**src/rtl/card_pkg.sv**
```systemverilog
// Shared card definitions: code constants, blank segment pattern and baccarat scoring helpers.
package card_pkg;

  localparam logic [3:0] CARD_A  = 4'd1;
  localparam logic [3:0] CARD_2  = 4'd2;
  localparam logic [3:0] CARD_3  = 4'd3;
  localparam logic [3:0] CARD_4  = 4'd4;
  localparam logic [3:0] CARD_5  = 4'd5;
  localparam logic [3:0] CARD_6  = 4'd6;
  localparam logic [3:0] CARD_7  = 4'd7;
  localparam logic [3:0] CARD_8  = 4'd8;
  localparam logic [3:0] CARD_9  = 4'd9;
  localparam logic [3:0] CARD_10 = 4'd10;
  localparam logic [3:0] CARD_J  = 4'd11;
  localparam logic [3:0] CARD_Q  = 4'd12;
  localparam logic [3:0] CARD_K  = 4'd13;

  localparam logic [6:0] SEG_BLANK = 7'b1111111;

  typedef enum logic {
    PH_SHOW = 1'b0,
    PH_HIDE = 1'b1
  } phase_e;

  function automatic logic card_is_valid(input logic [3:0] code);
    return (code >= CARD_A) && (code <= CARD_K);
  endfunction

  // Tens and court cards count zero; invalid codes also yield zero.
  function automatic logic [3:0] baccarat_value(input logic [3:0] code);
    return ((code >= CARD_A) && (code <= CARD_9)) ? code : 4'd0;
  endfunction

  function automatic logic [3:0] add_mod10(input logic [3:0] a, input logic [3:0] b);
    logic [4:0] sum;
    sum = {1'b0, a} + {1'b0, b};
    return (sum >= 5'd10) ? 4'(sum - 5'd10) : sum[3:0];
  endfunction

endpackage

```
**src/rtl/card7seg.sv**
```systemverilog
// Card code to active-low 7-segment glyph; unused codes (including empty) show blank.
module card7seg
  import card_pkg::*;
(
  input  logic [3:0] code,
  output logic [6:0] seg
);

  always_comb begin
    seg = SEG_BLANK;
    case (code)
      CARD_A:  seg = 7'b1111001;
      CARD_2:  seg = 7'b0100100;
      CARD_3:  seg = 7'b0110000;
      CARD_4:  seg = 7'b0011001;
      CARD_5:  seg = 7'b0010010;
      CARD_6:  seg = 7'b0000010;
      CARD_7:  seg = 7'b1111000;
      CARD_8:  seg = 7'b0000000;
      CARD_9:  seg = 7'b0010000;
      CARD_10: seg = 7'b1000000;
      CARD_J:  seg = 7'b1100001;
      CARD_Q:  seg = 7'b0011000;
      CARD_K:  seg = 7'b0001001;
      default: seg = SEG_BLANK;
    endcase
  end

endmodule

```
**src/rtl/card_hand_display.sv**
```systemverilog
// Holds a dealt hand of up to NUM_SLOTS cards, tracks the baccarat score and
// drives one HEX display per slot, optionally blinking the newest card.
module card_hand_display
  import card_pkg::*;
#(
  parameter int NUM_SLOTS  = 3,
  parameter int BLINK_HALF = 25_000_000
) (
  input  logic                             clk,
  input  logic                             reset,
  input  logic                             in_valid,
  input  logic [3:0]                       in_card,
  output logic                             in_ready,
  input  logic                             clear,
  input  logic                             blink_en,
  output logic [7*NUM_SLOTS-1:0]           hex_out,
  output logic [$clog2(NUM_SLOTS+1)-1:0]   count,
  output logic [3:0]                       score,
  output logic                             err
);

  localparam int CNTW = $clog2(NUM_SLOTS + 1);
  localparam int BW   = (BLINK_HALF > 1) ? $clog2(BLINK_HALF) : 1;
  localparam logic [CNTW-1:0] FULL      = CNTW'(NUM_SLOTS);
  localparam logic [BW-1:0]   BLINK_MAX = BW'(BLINK_HALF - 1);

  logic [3:0]      slot_reg [NUM_SLOTS];
  logic [CNTW-1:0] count_reg;
  logic [3:0]      score_reg;
  logic            err_reg;
  logic [BW-1:0]   blink_cnt_reg;
  phase_e          phase_reg;

  logic            accept;
  logic            hide_last;
  logic [CNTW-1:0] last_idx;
  logic [6:0]      dec_seg [NUM_SLOTS];

  assign in_ready = (count_reg < FULL);
  assign accept   = in_valid && in_ready && !clear && card_is_valid(in_card);

  always_ff @(posedge clk) begin
    if (reset || clear) begin
      count_reg     <= '0;
      score_reg     <= '0;
      err_reg       <= 1'b0;
      blink_cnt_reg <= '0;
      phase_reg     <= PH_SHOW;
    end else begin
      // Invalid codes are flagged even when the hand is full.
      err_reg <= in_valid && !card_is_valid(in_card);
      if (accept) begin
        count_reg     <= count_reg + 1'b1;
        score_reg     <= add_mod10(score_reg, baccarat_value(in_card));
        blink_cnt_reg <= '0;
        phase_reg     <= PH_SHOW;
      end else if (blink_cnt_reg == BLINK_MAX) begin
        blink_cnt_reg <= '0;
        phase_reg     <= (phase_reg == PH_SHOW) ? PH_HIDE : PH_SHOW;
      end else begin
        blink_cnt_reg <= blink_cnt_reg + 1'b1;
      end
    end
  end

  assign last_idx  = count_reg - 1'b1;
  assign hide_last = blink_en && (phase_reg == PH_HIDE) && (count_reg != '0);

  genvar gi;
  generate
    for (gi = 0; gi < NUM_SLOTS; gi++) begin : g_slot
      always_ff @(posedge clk) begin
        if (reset || clear) begin
          slot_reg[gi] <= 4'd0;
        end else if (accept && (count_reg == CNTW'(gi))) begin
          slot_reg[gi] <= in_card;
        end
      end

      card7seg u_dec (
        .code (slot_reg[gi]),
        .seg  (dec_seg[gi])
      );

      // Empty slots hold code 0, which the decoder already renders blank.
      assign hex_out[7*gi +: 7] = (hide_last && (last_idx == CNTW'(gi))) ? SEG_BLANK : dec_seg[gi];
    end
  endgenerate

  assign count = count_reg;
  assign score = score_reg;
  assign err   = err_reg;

endmodule

```
**config.mk**
```make
export PLATFORM = asap7
export DESIGN_NAME = card_hand_display
export DESIGN_NICKNAME = d
export VERILOG_FILES = /design/src/rtl/card_pkg.sv /design/src/rtl/card7seg.sv /design/src/rtl/card_hand_display.sv
export SDC_FILE = /design/constraint.sdc
export NUM_CORES = 1
export LEC_CHECK = 0
export BUFFER_PORTS_ARGS = -buffer_cell BUFx2_ASAP7_75t_R
export CAP_MARGIN = 5
export CORE_MARGIN = 1
export CORE_UTILIZATION = 59
export CORNER = BC
export DETAILED_ROUTE_END_ITERATION = 16
export PLACE_DENSITY = 0.87
export SYNTH_ARGS = -nofsm -noshare
export SYNTH_HDL_FRONTEND = slang
export SYNTH_SLANG_ARGS = --single-unit
```
**constraint.sdc**
```tcl
# times in ps, capacitances in fF
create_clock -name clk -period 300 [get_ports clk]
set_input_delay 45 -clock clk [delete_from_list [all_inputs] [get_ports clk]]
set_output_delay 45 -clock clk [all_outputs]
set_load 1 [all_outputs]
```
* After elaboration in Yosys (flattened, before gate mapping) *
Memory sizes are Yosys's and may differ from the RTL's.
Cells that the tools add are included.

word-level totals
  ROM bits = 336
  memories kept = 4
  output and inout port bits = 29
  input port bits = 9
  RAM bits = 12
  register bits = 33
  logic and storage cells = 69

cells by class
  magnitude comparators = 5
  reduce and logical (&&, ||, !) cells = 22
  multiplexer cells = 20
  equal/unequal tests = 5
  bitwise logic cells = 3
  $add $sub $neg = 5

memory list
  name              words  width  read ports  clocked after memory_dff  write ports  line                     text
  (name not given)  16     7      1           0                         0            card7seg.sv:11           case (code)
  (name not given)  16     7      1           0                         0            card7seg.sv:11
  (name not given)  16     7      1           0                         0            card7seg.sv:11
  slot_reg          3      4      3           0                         3            card_hand_display.sv:27  logic [3:0] slot_reg [NUM_SLOTS];

operators by type and width
  kind                                                                count
  adder 25 x 1 -> 25 bit (second input constant)                      1
  equality test 25 bit (second input constant)                        1
  2-to-1 mux 7 bit                                                    3
  2-to-1 mux 4 bit                                                    5
  logical AND 1 bit                                                   14
  2-to-1 mux 1 bit                                                    12
  less-or-equal comparator 4 bit (second input constant)              2
  adder 4 x 4 -> 5 bit                                                1
  greater-or-equal comparator 5 x 4 -> 1 bit (second input constant)  1
  equality test 2 x 1 -> 1 bit (second input constant)                2
  equality test 2 bit (second input constant)                         2
  greater-or-equal comparator 4 x 1 -> 1 bit (second input constant)  1
  zero test 2 bit                                                     2
  subtractor 4 bit (second input constant)                            1
  OR 1 bit                                                            3
  OR reduction 3 bit                                                  1
  adder 2 x 1 -> 2 bit (second input constant)                        1
  zero test 1 bit                                                     2
  less-than comparator 2 bit (second input constant)                  1
  nonzero test 2 bit                                                  1
  OR reduction 2 bit                                                  1
  subtractor 2 x 1 -> 2 bit (second input constant)                   1
  logical OR 1 bit                                                    1

* Logic depth before layout (Yosys ltp) *
Gate-level depths: netlist of the first run.

  depth in word-level cells = 9
  mapped depth = 10
  depth with buffers taken out = 9

* By module *
A second synthesis of the first run with hierarchy kept.

second synthesis, totals
  cells, all modules = 365
  area, all modules = 43.638 sq um

modules (own cells, without submodules)
  module                       sequential area each (sq um)  area an instance (sq um)  cells an instance  times used
  card_hand_display            13.122                        34.234                    271                1
  card7seg at g_slot[0].u_dec  0.000                         3.251                     32                 1
  card7seg at g_slot[1].u_dec  0.000                         3.120                     31                 1
  card7seg at g_slot[2].u_dec  0.000                         3.033                     31                 1

* Least setup slack after synthesis of the first run *
No wires, ideal clock.

  path type = in2reg
  from = in in_card[3]
  to = reg score_reg[3], in the netlist score[3]
  path buffers = 1
  cell stages on the path = 9
  data required time = 286.1 ps
  library setup time = 13.9 ps
  arrival = 273.8 ps
  slack = 12.4 ps
  path through = BUFx2 INVx1 NAND2x1 FAx1 INVx1 AND4x1 OR4x1 OA31x2 OAI22x1

on the way
  word-level cells in the longest chain between the ends = 6
  elaborated cells on any way between the ends = 11
  classes of those cells = add/sub: 2; order compare: 4; mux: 2; reduce/logical: 3

RTL lines
  what                                                                                          line                            text
  start, declared                                                                               card_hand_display.sv:12         input logic [3:0] in_card,
  greater-or-equal comparator 4 x 1 -> 1 bit or less-or-equal comparator 4 bit (tied branches)  card_pkg.sv:26, card_pkg.sv:31
  logical AND 1 bit                                                                             card_pkg.sv:31                  return ((code >= CARD_A) && (code <= CARD_9)) ? code : 4'd0;
  2-to-1 mux 4 bit                                                                              card_pkg.sv:31
  adder 4 x 4 -> 5 bit                                                                          card_pkg.sv:36                  sum = {1'b0, a} + {1'b0, b};
  subtractor 4 bit or greater-or-equal comparator 5 x 4 -> 1 bit (tied branches)                card_pkg.sv:37                  return (sum >= 5'd10) ? 4'(sum - 5'd10) : sum[3:0];
  2-to-1 mux 4 bit                                                                              card_pkg.sv:37
  end signal, assigned                                                                          card_hand_display.sv:54         score_reg <= add_mod10(score_reg, baccarat_value(in_card));
  end, declared                                                                                 card_hand_display.sv:29         logic [3:0] score_reg;

Parallel ways exist; a longest one is shown, timed or not.
A chain may end at the register's enable or synchronous reset.

==> impl_metrics.yaml, run 1 <==
sta:
  rsz0062_at_grt: "false"
  skew_ps: 3.819
  fin_crit_sh_pct: 87.73
  setup_tns_ps: 0
  hold_viol_final: 0
  worstMarginPinSlew_ps: 80.52
  period_minus_slack_ps: 263.2
  max_freq_ghz: 3.800
  setup_viol: 0
  relSlewSlack_pct: 74.84
  finalMaxSlewViolations: 0
placed_design:
  hpwlAfterDp_microns: 487.1
  place_area_sq_um: 43.39
  routabilityCongestion: 0.5611
  dp_cells: 402
  io_buffer_count: 37
detailed_routing:
  drt_iter0_drc: 80
  wl_per_cell_microns: 1.553
  finalWirelength_microns: 635
  vias: 2828
  drc: 0
  via_per_inst: 6.914
  ant_nets: 0
  drt_first_pass_iters: 2
critical_path:
  critPathArrivalTime_ps: 218
  end_kind: "primary output"
  crit_required_ps: 255
  critPathTopFamily: "flip-flops"
  slowest_delay_ps: 73
  crit_buf_inv: 1
  path_class: "flop to primary output"
  crit_chain: "NOR2x1, AND2x2, AO21x1, AOI22x1, OR2x2, BUFx2"
  critPathSlowestCell: "DFFHQNx1"
  worstSetupStartpointType: "flop"
  cp_max_fo: 12
yosys:
  async_flop_share_pct: 0
  syn-cell-area_sq_um: 40.27
  syn_avg_cell_area_sq_um: 0.1255
  synth-seq-cells: 45
  ys_seq_area_share_pct: 32.59
  synth_top_cell_by_area: "DFFHQNx1"
  syn_inst: 321
  synth_cell_types: 36
  syn_nets: 332
  synth_top_area_share_pct: 32.59
  yosys-top-cells-area: "DFFHQNx1, NAND2x1, OA211x2"
  ys_warn_count: 1
  synth_flop_cell: "DFFHQNx1"
global_route:
  grt_max_degree: 25
  grt_pass1_wl_microns: 1073
  grt_pass1_vias: 2617
  track_usage_pct: 7.352
  globalRouteOverflowTotal: 0
layout:
  drive_above_1_share_pct: 36.68
  design_area_sq_um: 43.94
  nets: 360
  syn_to_final_growth_pct: 9.124
  largest_reg_flops: 25
  n_antenna_cell: 0
  fillers: 354
  fin_util_pct: 66.10
  stdcell_count: 409
clock_tree:
  cts_root_buf: "BUFx2"
  cts_hold_buf: 0
  cts_tree: "done"
  cts_setup_buffers: 0
  htreeDepth: 2
  clk_pin_slew_ps: 27
  max-clock-path-buffers: 2
  cts_buffers: 5
  cts_resized: 0
  cts_sinks: 45
  clk-insertion-delay-late_ps: 40
floorplan:
  start_util_pct: 60.57
  core_sq_um: 66.48
  die_h_microns: 10.26
  ios: 38
  num_rows: 30
  dieArea_sq_um: 105.3
  die_w_microns: 10.26
power:
  vdd_ir_drop_max_uv: 2585
  p_per_area_mw_per_mm2: 8531
  p_leak_nw: 30.43
  p_total_mw: 0.3749
worst_hold_path:
  hold_path.class: "primary input to flop"
run_status:
  status: "finished clean"
job:
  maxCapViolations: 0
-- stage by stage --
step | worst slack (ps) | hold slack (ps)
floorplan | 12.35 | 42.40
global placement | 8.012 | 44.56
detailed placement | 4.614 | 44.51
CTS | 36.92 | 14.25
global route | 28.93 | 12.80
finish | 36.82 | 14.69
-- path summary, 6_finish.rpt --
path,from,to,slack (ps),cells past startpoint
min reg2reg,score[3],score[3],45,1
min,in_valid,err,15,2
max,slot_reg[2][2],hex_out[18],37,6
max reg2reg,score[0],score[3],43,8
-- cells in the mapped netlist (5+ instances only) --
cell type  number
OAI21x1        11
OR2x2          18
NAND2x1        42
XOR2x2          5
OA211x2        16
MAJx2           5
XNOR2x2         5
NOR2x1          9
AO21x1         21
INVx1          25
DFFHQNx1       45
AND2x2         18
OR3x1           9
BUFx2          13
AND3x1         19
AND4x1          6
AO221x1        10
-- placed cells by master (no fill, tap or decap), types with 4 or more instances in the layout --
master,instances
AND4x1,6
AND3x1,19
AO221x1,10
NAND3x1,4
DFFHQNx1,45
OR4x1,4
AO21x1,21
OAI21x1,11
NOR2x1,9
XNOR2x2,5
OA211x2,16
AO22x1,4
MAJx2,5
INVx1,25
AND2x2,18
OR2x2,18
BUFx2,43
XOR2x2,5
OR3x1,9
NAND2x1,42
-- report_power, final --
part | total [mW] | switching, mW | internal [mW] | leakage [nW]
Clock | 0.103 | 0.0684 | 0.0349 | 0.348
Combinational | 0.0414 | 0.0219 | 0.0195 | 22.7
Sequential | 0.230 | 0.00327 | 0.227 | 7.42
Total | 0.375 | 0.0936 | 0.281 | 30.4
-- routing by layer --
layer / vias to the layer above / routed length (microns) / GRT usage, %
M7: - / 0 / 0
M1: 1169 / - / -
M5: 0 / 13 / 1.636
M2: 1511 / 259 / 16.75
M3: 123 / 325 / 15.45
M6: 0 / 0 / 0
M4: 25 / 35 / 1.647
-- area by class of cell --
class	instances	area, sq um	share of cell area (%)
Clock buffer	7	0.5540	1.261
Tap cell	60	1.750	3.981
Inverter	25	1.094	2.488
Multi-Input combinational cell	233	24.55	55.87
Timing Repair Buffer	39	2.872	6.536
Sequential cell	45	13.12	29.86
-- kinds of logic after synthesis --
kind of cell | count (synthesis) | synth area share [%]
flip-flops | 45 | 32.59
adder cells (fa/ha/maj) | 7 | 2.643
XOR/XNOR | 10 | 3.983
AND/OR/NAND/NOR | 143 | 33.20
AO/OA/AOI/OAI | 73 | 21.14
buffers and inverters | 43 | 6.445
No activity file was read; power rests on OpenSTA's default activity.
==> inputs of run 2 (changes only) <==
--- a/config.mk
+++ b/config.mk
@@ -12,6 +12,7 @@
 export CORNER = BC
 export DETAILED_ROUTE_END_ITERATION = 16
 export PLACE_DENSITY = 0.87
+export REMOVE_ABC_BUFFERS = 1
 export SYNTH_ARGS = -nofsm -noshare
 export SYNTH_HDL_FRONTEND = slang
 export SYNTH_SLANG_ARGS = --single-unit
==> run 2 against run 1 <==
Against the previous run: clock power rose by 30%; core utilization rose by 0.68 points; largest cell class unchanged; sequential power barely moved; critical endpoint is now hex_out[17]; via count rose by 2.2%; wire length rose by 4.7%; die area did not move; first-iteration DRC count rose by 10%; global-route usage rose by 0.41 points.
==> impl_metrics.yaml, run 2 (same netlist as run 1, synthesis figures left out) <==
global_route:
  grt_pass1_vias: 2640
  track_usage_pct: 7.764
  globalRouteOverflowTotal: 0
  grt_max_degree: 25
  grt_pass1_wl_microns: 1119
detailed_routing:
  drt_first_pass_iters: 2
  wl_per_cell_microns: 1.614
  drt_iter0_drc: 88
  finalWirelength_microns: 665
  ant_nets: 0
  via_per_inst: 7.017
  vias: 2891
  drc: 0
sta:
  finalMaxSlewViolations: 0
  rsz0062_at_grt: "false"
  max_freq_ghz: 3.799
  skew_ps: 3.594
  worstMarginPinSlew_ps: 86.07
  setup_viol: 0
  relSlewSlack_pct: 73.10
  period_minus_slack_ps: 263.2
  fin_crit_sh_pct: 87.75
  hold_viol_final: 0
  setup_ws_ps: 36.76
power:
  p_switching_mw: 0.09864
  cellInternalPower_mw: 0.3080
  p_per_area_mw_per_mm2: 9161
  swShare_pct: 24.25
  power_frac_seq_pct: 56.6
  p_leak_nw: 30.93
  combPwrFrac_pct: 10.4
  power.share.clock_pct: 33.0
  p_total_mw: 0.4067
  vdd_ir_drop_max_uv: 2259
layout:
  syn_to_final_growth_pct: 10.25
  multiInputGateArea_sq_um: 24.55
  fin_util_pct: 66.78
  regArea_sq_um: 13.12
  drive_above_1_share_pct: 37.22
  final_common_cell: "DFFHQNx1"
  mostFrequentLayoutCells: "DFFHQNx1, NAND2x1, BUFx2"
  nets: 362
  n_antenna_cell: 0
  stdcell_count: 412
  largest_reg_flops: 25
  fillers: 350
run_status:
  status: "finished clean"
critical_path:
  worstSetupStartpointType: "flop"
  path_class: "flop to primary output"
  cp_max_fo: 12
  end_kind: "primary output"
  critPathArrivalTime_ps: 218
  critPathSlowestCell: "DFFHQNx1"
  slowest_delay_ps: 74
  crit_required_ps: 255
  crit_chain: "NOR2x1, AND2x2, AO21x1, AOI22x1, OR2x2, BUFx2"
clock_tree:
  clk-insertion-delay-late_ps: 41
  cts_buffers: 5
  clk_pin_slew_ps: 29
  cts_hold_buf: 0
  cts_sinks: 45
  max-clock-path-buffers: 2
  htreeDepth: 2
  cts_resized: 0
  cts_tree: "done"
  cts_setup_buffers: 0
  cts_root_buf: "BUFx2"
placed_design:
  hpwlAfterDp_microns: 511.9
  place_ws_ps: -0.6714
  dp_cells: 404
  routabilityCongestion: 0.5549
  io_buffer_count: 37
floorplan:
  dieArea_sq_um: 105.3
  die_h_microns: 10.26
  num_rows: 30
  start_util_pct: 60.57
  ios: 38
  core_sq_um: 66.48
  die_w_microns: 10.26
job:
  maxCapViolations: 0
worst_hold_path:
  hold_path.class: "primary input to flop"
## run 2: cell count changes in the layout (fill, tap and decap cells not counted), sizes merged
cell,before,now
BUF,46,49
## run 2: stage by stage
step	cell area (sq um)	hold slack (ps)	TNS (ps)
6_report	44.40	12.13	0
4_1_cts	44.40	11.81	0
5_1_grt	44.40	11.09	0
2_1_floorplan	38.77	42.40	0
3_5_place_dp	43.57	45.63	-0.7586
3_3_place_gp	43.57	44.53	0
## run 2: path summary, 6_finish.rpt
path	start	endpoint	slack, ps	cells past startpoint
setup reg to reg	score[0]	score[1]	38	9
hold reg to reg	blink_cnt_reg[14]	blink_cnt_reg[14]	46	2
hold / removal	in_valid	err	12	2
setup / recovery	slot_reg[2][2]	hex_out[17]	37	6
## run 2: worst max-delay path, delay by kind of cell, from the launching register on
kind            cells  cell delay (ps)
flops               1               74
buf+inv             1               13
compound gates      2               28
simple gates        3               62
## run 2: power by group through the flow
stage          Combinational (mW)  Clock, mW  Sequential, mW
4_1_cts                    0.0423      0.135           0.230
2_1_floorplan              0.0286          0           0.239
3_5_place_dp               0.0421          0           0.239
3_3_place_gp               0.0417          0           0.239
6_report                   0.0423      0.134           0.230
5_1_grt                    0.0442      0.140           0.230
## run 2: final cells by class
type	instances	area share [%]
timing repair buffer	41	6.864
multi-input combinational	233	55.30
inverter	25	2.463
clock buffer	8	1.872
tap	60	3.941
sequential	45	29.56
## run 2: routing by layer
metal	GRT usage [%]	wire length, microns	vias to the layer above
M4	1.759	34	30
M1	-	-	1174
M2	16.37	257	1556
M6	0	0	0
M3	16.98	354	131
M7	0	0	-
M5	2.336	19	0
==> inputs of run 3 (changes only) <==
--- a/config.mk
+++ b/config.mk
@@ -12,7 +12,9 @@
 export CORNER = BC
 export DETAILED_ROUTE_END_ITERATION = 16
 export PLACE_DENSITY = 0.87
+export RECOVER_POWER = 50
 export REMOVE_ABC_BUFFERS = 1
+export SLEW_MARGIN = 40
 export SYNTH_ARGS = -nofsm -noshare
 export SYNTH_HDL_FRONTEND = slang
 export SYNTH_SLANG_ARGS = --single-unit
==> constraint.sdc (replaced) <==
# times in ps, capacitances in fF
create_clock -name clk -period 300 [get_ports clk]
set_input_delay 45 -clock clk [delete_from_list [all_inputs] [get_ports clk]]
set_output_delay 45 -clock clk [all_outputs]
set_load 2 [all_outputs]
==> run 3 against run 2 <==
Against the previous run: power grew 0.30%; first-iteration DRC count is 8.0% lower; worst hold slack improved by 0.065 ps; via count is 0.21% lower; count of clock-buffer cells in the layout stayed put; design area is 0.13% lower; wire length is the same; global-route usage unchanged; die area did not move.
==> impl_metrics.yaml, run 3 (same netlist as run 1, synthesis figures left out) <==
run_status:
  status: "finished clean"
critical_path:
  path_class: "flop to flop"
  cp_max_fo: 24
  ff2ff_path_depth: 5
  r2r-start: "blink_cnt_reg[0]"
  crit_required_ps: 340
  critPathArrivalTime_ps: 308
  end_kind: "flop"
  worstSetupStartpointType: "flop"
  reg2reg_slack_ps: 31
  r2r_end: "blink_cnt_reg[22]"
detailed_routing:
  vias: 2885
  finalWirelength_microns: 665
  drt_first_pass_iters: 2
  drt_iter0_drc: 81
  ant_nets: 0
  drc: 0
  via_per_inst: 7.002
  wl_per_cell_microns: 1.614
placed_design:
  place_area_sq_um: 43.57
  place_ws_ps: -0.6714
  routabilityCongestion: 0.5549
  dp_cells: 404
  hpwlAfterDp_microns: 511.9
  io_buffer_count: 37
sta:
  worstMarginPinSlew_ps: 111.3
  finalMaxSlewViolations: 0
  fin_crit_sh_pct: 89.61
  setup_viol: 0
  max_freq_ghz: 3.720
  skew_ps: 3.558
  setup_ws_ps: 31.17
  relSlewSlack_pct: 65.23
  period_minus_slack_ps: 268.8
  rsz0062_at_grt: "false"
  holdWs_ps: 12.19
  hold_viol_final: 0
job:
  maxCapViolations: 0
clock_tree:
  cts_sinks: 45
  cts_resized: 0
  clk-insertion-delay-late_ps: 41
  cts_buffers: 5
  htreeDepth: 2
  max-clock-path-buffers: 2
  clk_pin_slew_ps: 29
  cts_tree: "done"
  cts_hold_buf: 0
  cts_setup_buffers: 0
  cts_root_buf: "BUFx2"
global_route:
  track_usage_pct: 7.764
  grt_pass1_vias: 2640
  grt_max_degree: 25
  grt_pass1_wl_microns: 1119
  globalRouteOverflowTotal: 0
worst_hold_path:
  min_to: "err"
  hold_path.class: "primary input to flop"
  holdCritStartpoint: "in_valid"
  min_path_cells: 2
floorplan:
  num_rows: 30
  start_util_pct: 60.57
  ios: 38
  die_h_microns: 10.26
  dieArea_sq_um: 105.3
  die_w_microns: 10.26
  core_sq_um: 66.48
layout:
  mostFrequentLayoutCells: "DFFHQNx1, BUFx2, NAND2x1"
  n_antenna_cell: 0
  drive_above_1_share_pct: 36.65
  nets: 362
  fin_util_pct: 66.69
  regArea_sq_um: 13.12
  fillers: 349
  syn_to_final_growth_pct: 10.10
  design_area_sq_um: 44.34
  multiInputGateArea_sq_um: 24.52
  stdcell_count: 412
  final_common_cell: "DFFHQNx1"
  largest_reg_flops: 25
power:
  p_leak_nw: 30.81
  p_per_area_mw_per_mm2: 9200
  vdd_ir_drop_max_uv: 2266
-- run 3: report_power, final --
part	leakage (nW)	total, mW	internal (mW)	switching, mW
Combinational	22.8	0.0434	0.0196	0.0238
Clock	0.620	0.134	0.0612	0.0730
Sequential	7.42	0.230	0.227	0.00326
-- run 3: worst max path at each step --
stage	cells after the start	from	endpoint	slack, ps
floorplan	8	in_card[3]	score[3]	37
CTS	6	slot_reg[2][2]	hex_out[17]	35
finish	5	blink_cnt_reg[0]	blink_cnt_reg[22]	31
detailed placement	10	in_card[3]	score[1]	-0.7
global placement	9	in_card[3]	score[3]	8
global route	5	blink_cnt_reg[0]	blink_cnt_reg[22]	23
-- run 3: final cells by class --
cell class / instances / share of cell area, %
Multi-Input combinational cell: 233 / 55.31
Sequential cell: 45 / 29.60
Timing Repair Buffer: 41 / 6.807
Tap cell: 60 / 3.946
Inverter: 25 / 2.466
Clock buffer: 8 / 1.874
-- run 3: routing by layer --
layer | up-vias | global-route usage, % | routed length (microns) | share of wire, %
M1 | 1174 | - | - | -
M6 | 0 | 0 | 0 | 0
M5 | 0 | 2.336 | 19 | 2.9
M3 | 128 | 16.98 | 355 | 53
M7 | - | 0 | 0 | 0
M2 | 1553 | 16.37 | 257 | 39
M4 | 30 | 1.759 | 33 | 5.0
-- run 3: per-stage QoR --
stage	power [mW]	setup TNS, ps
after floorplan	0.2690	0
after global placement	0.2824	0
after detailed placement	0.2829	-0.7586
after CTS	0.4092	0
after global routing	0.4159	0
final	0.4079	0
-- run 3: worst max-delay path, cell delays in order (launching register included) --
cell	delay, ps
DFFHQNx1	52
OR5x1	48
OR2x2	27
OR5x1	33
AND3x1	52
OA211x2	53
